## config.mk

```make
export PLATFORM = asap7
export DESIGN_NAME = sata_rx_dword_align_flat
export DESIGN_NICKNAME = d
export VERILOG_FILES = /design/src/rtl/sata_rx_dword_align_if.sv /design/src/rtl/sata_rx_dword_align.sv /design/src/flat_wrapper.sv
export SDC_FILE = /design/constraint.sdc
export NUM_CORES = 1
export LEC_CHECK = 0
export ABC_CLOCK_PERIOD_IN_PS = 360
export BUFFER_PORTS_ARGS = -buffer_cell BUFx2_ASAP7_75t_R
export CORE_MARGIN = 3
export CORE_UTILIZATION = 58
export CORNER = TC
export DETAILED_ROUTE_END_ITERATION = 16
export GPL_ROUTABILITY_DRIVEN = 0
export PLACE_DENSITY = 0.89
export SLEW_MARGIN = 30
export SYNTH_ARGS = -nofsm -noshare
export SYNTH_HDL_FRONTEND = slang
export SYNTH_SLANG_ARGS = --single-unit
```

## constraint.sdc

```tcl
# times in ps, capacitances in fF
create_clock -name clk_75m -period 360 [get_ports clk_75m]
set_input_delay 54 -clock clk_75m [delete_from_list [all_inputs] [get_ports clk_75m]]
set_output_delay 54 -clock clk_75m [all_outputs]
set_load 5 [all_outputs]
```

## src/rtl/sata_rx_dword_align_if.sv

```systemverilog
// sata_rx_dword_align_if: raw GTX receive side and aligned link-layer side
// of the receive dword aligner.
//
// Valid semantics: there is no ready/backpressure on either side. The
// raw side presents one word every clk_75m cycle. On the aligned side,
// phy2cs_data and phy2cs_k carry meaning only in a cycle where
// phy2cs_valid is 1. The consumer must take the word in that same cycle.
interface sata_rx_dword_align_if;
  logic [31:0] rxdata_fis;
  logic [3:0]  rxcharisk;
  logic [31:0] phy2cs_data;
  logic        phy2cs_k;
  logic        phy2cs_valid;

  modport master (
    output rxdata_fis, rxcharisk,
    input  phy2cs_data, phy2cs_k, phy2cs_valid
  );

  modport slave (
    input  rxdata_fis, rxcharisk,
    output phy2cs_data, phy2cs_k, phy2cs_valid
  );
endinterface

```

## src/rtl/sata_rx_dword_align.sv

```systemverilog
// sata_rx_dword_align: finds the K28.5 comma lane in the raw GTX receive
// stream and rotates each dword so the primitive byte sits in lane 0.
// An UNSYNC/ACQ/SYNC state machine tracks lock. Aligned dwords leave two
// cycles after entry with a fixed latency for every lane.
// Optional build macro SATA_RX_ALIGN_DROP_EN: when it is defined, aligned
// ALIGN primitives are output with phy2cs_valid=0. align_det pulses for
// them in both builds.
module sata_rx_dword_align #(
  parameter int C_LOCK_CNT = 3,
  parameter int C_LOSS_CNT = 4
) (
  input  logic                         clk_75m,
  input  logic                         host_rst,
  input  logic                         link_up,
  sata_rx_dword_align_if.slave         bus,
  output logic                         rx_locked,
  output logic [1:0]                   align_shift,
  output logic                         align_det,
  output logic                         rx_err,
  output logic [1:0]                   dbg_state
);

  typedef enum logic [1:0] {
    UNSYNC = 2'd0,
    ACQ    = 2'd1,
    SYNC   = 2'd2
  } state_t;

  localparam logic [31:0] ALIGN_PRIM = 32'h7B4A_4ABC;
  localparam logic [3:0]  LOCK_CNT   = 4'(C_LOCK_CNT);
  localparam logic [3:0]  LOSS_CNT   = 4'(C_LOSS_CNT);
`ifdef SATA_RX_ALIGN_DROP_EN
  localparam logic DROP_ALIGN = 1'b1;
`else
  localparam logic DROP_ALIGN = 1'b0;
`endif

  state_t      state, state_nx;
  logic [1:0]  p, p_nx;
  logic [3:0]  cnt, cnt_nx;
  logic [3:0]  errcnt, errcnt_nx;
  logic        err_nx;

  logic        comma;
  logic [1:0]  comma_lane;
  logic        good_word;

  logic [31:0] d1_data;
  logic [3:0]  d1_k;
  logic        d1_tag;     // d1 word entered while locked (and link up)
  logic [31:0] aligned_data;
  logic        aligned_k;
  logic        is_align;
  logic        qual;

  // Comma test: exactly one K flag set, and that byte carries 0xBC.
  always_comb begin
    comma      = 1'b0;
    comma_lane = 2'd0;
    case (bus.rxcharisk)
      4'b0001: begin comma = (bus.rxdata_fis[7:0]   == 8'hBC); comma_lane = 2'd0; end
      4'b0010: begin comma = (bus.rxdata_fis[15:8]  == 8'hBC); comma_lane = 2'd1; end
      4'b0100: begin comma = (bus.rxdata_fis[23:16] == 8'hBC); comma_lane = 2'd2; end
      4'b1000: begin comma = (bus.rxdata_fis[31:24] == 8'hBC); comma_lane = 2'd3; end
      default: begin comma = 1'b0; comma_lane = 2'd0; end
    endcase
  end

  assign good_word = (bus.rxcharisk == 4'b0000) || (bus.rxcharisk == (4'b0001 << p));

  // Next-state logic. A low link_up overrides every other transition.
  always_comb begin
    state_nx  = state;
    p_nx      = p;
    cnt_nx    = cnt;
    errcnt_nx = errcnt;
    err_nx    = 1'b0;
    if (!link_up) begin
      state_nx  = UNSYNC;
      cnt_nx    = 4'd0;
      errcnt_nx = 4'd0;
    end else begin
      case (state)
        UNSYNC: begin
          if (comma) begin
            p_nx     = comma_lane;
            cnt_nx   = 4'd1;
            state_nx = (LOCK_CNT == 4'd1) ? SYNC : ACQ;
          end
        end
        ACQ: begin
          if (comma && (comma_lane == p)) begin
            cnt_nx = cnt + 4'd1;
            if ((cnt + 4'd1) == LOCK_CNT) state_nx = SYNC;
          end else if (comma) begin
            p_nx   = comma_lane;
            cnt_nx = 4'd1;
            if (LOCK_CNT == 4'd1) state_nx = SYNC;
          end else if (bus.rxcharisk != 4'b0000) begin
            state_nx = UNSYNC;
            cnt_nx   = 4'd0;
          end
        end
        SYNC: begin
          if (good_word) begin
            errcnt_nx = 4'd0;
          end else begin
            err_nx    = 1'b1;
            errcnt_nx = errcnt + 4'd1;
            if ((errcnt + 4'd1) == LOSS_CNT) begin
              state_nx  = UNSYNC;
              errcnt_nx = 4'd0;
              cnt_nx    = 4'd0;
            end
          end
        end
        default: begin
          state_nx  = UNSYNC;
          cnt_nx    = 4'd0;
          errcnt_nx = 4'd0;
        end
      endcase
    end
  end

  // State, comma lane and counters.
  always_ff @(posedge clk_75m or posedge host_rst) begin
    if (host_rst) begin
      state  <= UNSYNC;
      p      <= 2'd0;
      cnt    <= 4'd0;
      errcnt <= 4'd0;
    end else begin
      state  <= state_nx;
      p      <= p_nx;
      cnt    <= cnt_nx;
      errcnt <= errcnt_nx;
    end
  end

  // Rotate: lane p of the previous word becomes byte 0. Upper bytes come from the current word.
  always_comb begin
    case (p)
      2'd0:    aligned_data = d1_data;
      2'd1:    aligned_data = {bus.rxdata_fis[7:0],  d1_data[31:8]};
      2'd2:    aligned_data = {bus.rxdata_fis[15:0], d1_data[31:16]};
      default: aligned_data = {bus.rxdata_fis[23:0], d1_data[31:24]};
    endcase
  end

  assign aligned_k = d1_k[p];
  assign is_align  = aligned_k && (aligned_data == ALIGN_PRIM);
  assign qual      = d1_tag && link_up;

  // Input delay stage and registered link-layer outputs.
  always_ff @(posedge clk_75m or posedge host_rst) begin
    if (host_rst) begin
      d1_data          <= 32'd0;
      d1_k             <= 4'd0;
      d1_tag           <= 1'b0;
      bus.phy2cs_data  <= 32'd0;
      bus.phy2cs_k     <= 1'b0;
      bus.phy2cs_valid <= 1'b0;
      align_det        <= 1'b0;
      rx_err           <= 1'b0;
    end else begin
      d1_data          <= bus.rxdata_fis;
      d1_k             <= bus.rxcharisk;
      d1_tag           <= link_up && (state == SYNC);
      bus.phy2cs_data  <= aligned_data;
      bus.phy2cs_k     <= aligned_k;
      bus.phy2cs_valid <= qual && !(DROP_ALIGN && is_align);
      align_det        <= qual && is_align;
      rx_err           <= err_nx;
    end
  end

  assign rx_locked   = (state == SYNC);
  assign align_shift = rx_locked ? p : 2'd0;
  assign dbg_state   = state;

endmodule

```

## src/flat_wrapper.sv

```systemverilog
// flat-port wrapper written by rule: the top's interface ports become plain ports
module sata_rx_dword_align_flat 
#(
  parameter int C_LOCK_CNT = 3,
  parameter int C_LOSS_CNT = 4
)
  (clk_75m, host_rst, link_up, rx_locked, align_shift, align_det, rx_err, dbg_state, bus_rxdata_fis, bus_rxcharisk, bus_phy2cs_data, bus_phy2cs_k, bus_phy2cs_valid);
  sata_rx_dword_align_if bus_i ();
  input  logic clk_75m;
  input  logic host_rst;
  input  logic link_up;
  output logic rx_locked;
  output logic [1:0] align_shift;
  output logic align_det;
  output logic rx_err;
  output logic [1:0] dbg_state;
  input wire logic [$bits(bus_i.rxdata_fis)-1:0] bus_rxdata_fis;
  input wire logic [$bits(bus_i.rxcharisk)-1:0] bus_rxcharisk;
  output wire logic [$bits(bus_i.phy2cs_data)-1:0] bus_phy2cs_data;
  output wire logic [$bits(bus_i.phy2cs_k)-1:0] bus_phy2cs_k;
  output wire logic [$bits(bus_i.phy2cs_valid)-1:0] bus_phy2cs_valid;
  assign bus_i.rxdata_fis = bus_rxdata_fis;
  assign bus_i.rxcharisk = bus_rxcharisk;
  assign bus_phy2cs_data = bus_i.phy2cs_data;
  assign bus_phy2cs_k = bus_i.phy2cs_k;
  assign bus_phy2cs_valid = bus_i.phy2cs_valid;
  sata_rx_dword_align #(.C_LOCK_CNT(C_LOCK_CNT), .C_LOSS_CNT(C_LOSS_CNT)) u_core (.clk_75m(clk_75m), .host_rst(host_rst), .link_up(link_up), .bus(bus_i), .rx_locked(rx_locked), .align_shift(align_shift), .align_det(align_det), .rx_err(rx_err), .dbg_state(dbg_state));
endmodule
```

==> out/metrics.yaml <==
detailed_routing:
  routed_wl_um: 1635
  vias: 5224
  drtAntennaViolNets: 0
  dr.pass1.iters: 4
  viasPerCell: 6.802
  detail_route.iter0.violations: 152
  drc: 0
  wl_per_cell_um: 2.129
logic_synthesis:
  synthArstFlopShare: 1.000
  ys_seq_area_frac: 0.4838
  synth.ff_latch_count: 85
  ys.flop_type: "DFFASRHQNx1"
  netlist_instances: 479
  yosysWarnings: 1
  synth_area_um2: 66.60
  synth_cell_type_count: 35
  syn_avg_cell_area_um2: 0.1390
sta:
  final.min_clock_period_ps: 365.7
  finalHoldViolCount: 0
  finalSetupTns_ps: -5.665
  slew_violations: 0
  clock_skew_ps: 5.632
  fin_ws_ps: -5.665
  worst_pin_slew_ps: 154.4
  period_share: 1.016
  rsz0062_at_grt: "true"
  fin_hold_ws_ps: 3.953
  finalSetupViolations: 1
  max_slew_margin: 0.5175
  max_freq_mhz: 2735
finish:
  final_cell_mix: "114 x BUFx2, 85 x DFFASRHQNx1, 85 x TIEHIx1"
  diodes: 0
  layout_commonest_cell: "BUFx2"
  drive_gt1_frac: 0.3642
  final_core_util: 0.7704
  fillers: 502
  regArea_um2: 32.22
  syn_to_final_growth_pct: 26.25
  multiInputGateArea_um2: 28.47
  finish.cell_count_without_fillers: 768
  nNetsFinal: 726
floorplanning:
  rows: 38
  die_h_um: 16.72
  pin_count: 80
  die_x_um: 16.72
  dieArea_um2: 279.4
  core_area_um2: 109.1
  initial_core_util: 0.6102
global_route:
  grt_pass1_wl_um: 2399
  overflow: 0
  grt.total_usage: 0.06537
  grt_max_degree: 76
  grt_pass1_vias: 4636
pwr:
  leakage_uw: 0.06322
  power_density_nw_per_um2: 7373
  ir_drop_mv: 4.067
cts:
  numCtsBuffers: 9
  clk_pin_slew_ps: 29
  htree_num_levels: 3
  cts.sink_count: 85
  cts_root_buffer: "BUFx4"
  tritoncts: "done"
  clkLatencyLatePin_ps: 66
  clockBufferDepth: 2
placement:
  dp_slack_ps: 4.377
  port_buffers: 79
  dp_cells: 705
  dp_hpwl_um: 1188
setup_path:
  critical_path_peak_fanout: 10
  worst_setup_path_end_kind: "flip-flop"
  slowest_delay_ps: 85
  worstPathArrival_ps: 412
  crit_type: "flip-flop to flip-flop"
  startpoint_type: "flip-flop"
  cp_cell_sequence: "BUFx6f, BUFx16f, AND2x4, AO21x1, AO21x1, OR4x1, OR5x1, OR4x1, NOR2x1"
  required_ps: 406
  slowest_stage: "DFFASRHQNx1"
min_path:
  min_path_type: "input port to flip-flop"
flow_run:
  maxCapViolCount: 0
run_status:
  violations: "negative setup slack"
  status: "finished, violations left"
cell type report:
type,count,share of cell area
clock inverter,5,0.005029
clock buffer,11,0.01387
multi-input combinational,280,0.3387
timing repair buffer,139,0.1424
tap,76,0.02636
tie,85,0.04422
inverter,87,0.04630
sequential,85,0.3832
critical path, delay by kind of cell, from the launching register on:
family	cells	cell delay (ps)
flops	1	85
compound gates	2	45
simple gates	5	160
buf+inv	2	54
synth_stat cells, types with 8 or more instances:
master,number,area share
OR4x1,8,0.012
AND2x2,35,0.046
OA211x2,27,0.047
AO21x1,51,0.067
AND3x1,19,0.025
INVx1,85,0.056
OA21x2,14,0.021
NOR2x1,15,0.020
OR2x2,8,0.011
AOI21x1,10,0.018
BUFx2,21,0.023
NAND2x1,37,0.049
DFFASRHQNx1,85,0.48
OAI21x1,9,0.016
layer usage:
metal | wire, um | track usage | vias up | part of all wire
M1 | - | - | 1924 | -
M2 | 455 | 0.1313 | 2759 | 0.28
M3 | 846 | 0.1360 | 470 | 0.52
M4 | 257 | 0.02784 | 69 | 0.16
M5 | 74 | 0.02235 | 2 | 0.045
M6 | 0 | 0 | 0 | 0
M7 | 0 | 0 | - | 0
report_power, final:
part / internal (uW) / switching [uW] / leakage [uW] / total [uW]
Combinational: 84.5 / 120 / 0.0465 / 205
Sequential: 244 / 9.42 / 0.0148 / 253
Clock: 64.0 / 98.0 / 0.00187 / 162
kinds of logic (layout without fill, tap and decap cells):
group | after synthesis | after routing | synth area share
xor+xnor | 3 | 3 | 0.007224
other cells | 1 | 85 | 0.0006567
compound gates | 129 | 129 | 0.2099
buf+inv | 113 | 242 | 0.09151
simple gates | 148 | 148 | 0.2069
flops | 85 | 85 | 0.4838
stage by stage:
stage	instance area (um2)	total power (uW)
6_report	84.08	619.9
5_1_grt	84.08	638.3
4_1_cts	81.93	607.3
3_5_place_dp	77.84	445.4
3_3_place_gp	77.84	443.1
2_1_floorplan	70.28	399.2
state kept, by name, summed over array words and instances, names as in the netlist, 2 cells and up:
register,flops
u_core.bus.phy2cs_data,32
u_core.d1_data,32
u_core.cnt,4
u_core.d1_k,4
u_core.errcnt,4
u_core.dbg_state,2
u_core.p,2
what timing repair did:
item / CTS / global route
setup endpoints to repair: 1 / 1
endpoints found under the hold margin: 33 / 1
setup buffers: 1 / 8
pin swaps: 0 / 3
resized for setup: 0 / 9
cloned: 0 / 4
hold buffers: 33 / 1
worst paths after layout:
check	startpoint	endpoint	slack, ps	cells after the start
setup / recovery	u_core.p[0]	u_core.align_det	-6	9
setup reg to reg	u_core.p[0]	u_core.align_det	-6	9
hold reg to reg	u_core.d1_tag	u_core.bus.phy2cs_valid	53	1
hold / removal	bus_rxdata_fis[28]	u_core.d1_data[28]	4	2
max in group asynchronous	host_rst	u_core.d1_data[20]	230	3
min in group asynchronous	host_rst	u_core.bus.phy2cs_data[25]	17	2
(Power assumes the default switching activity.)
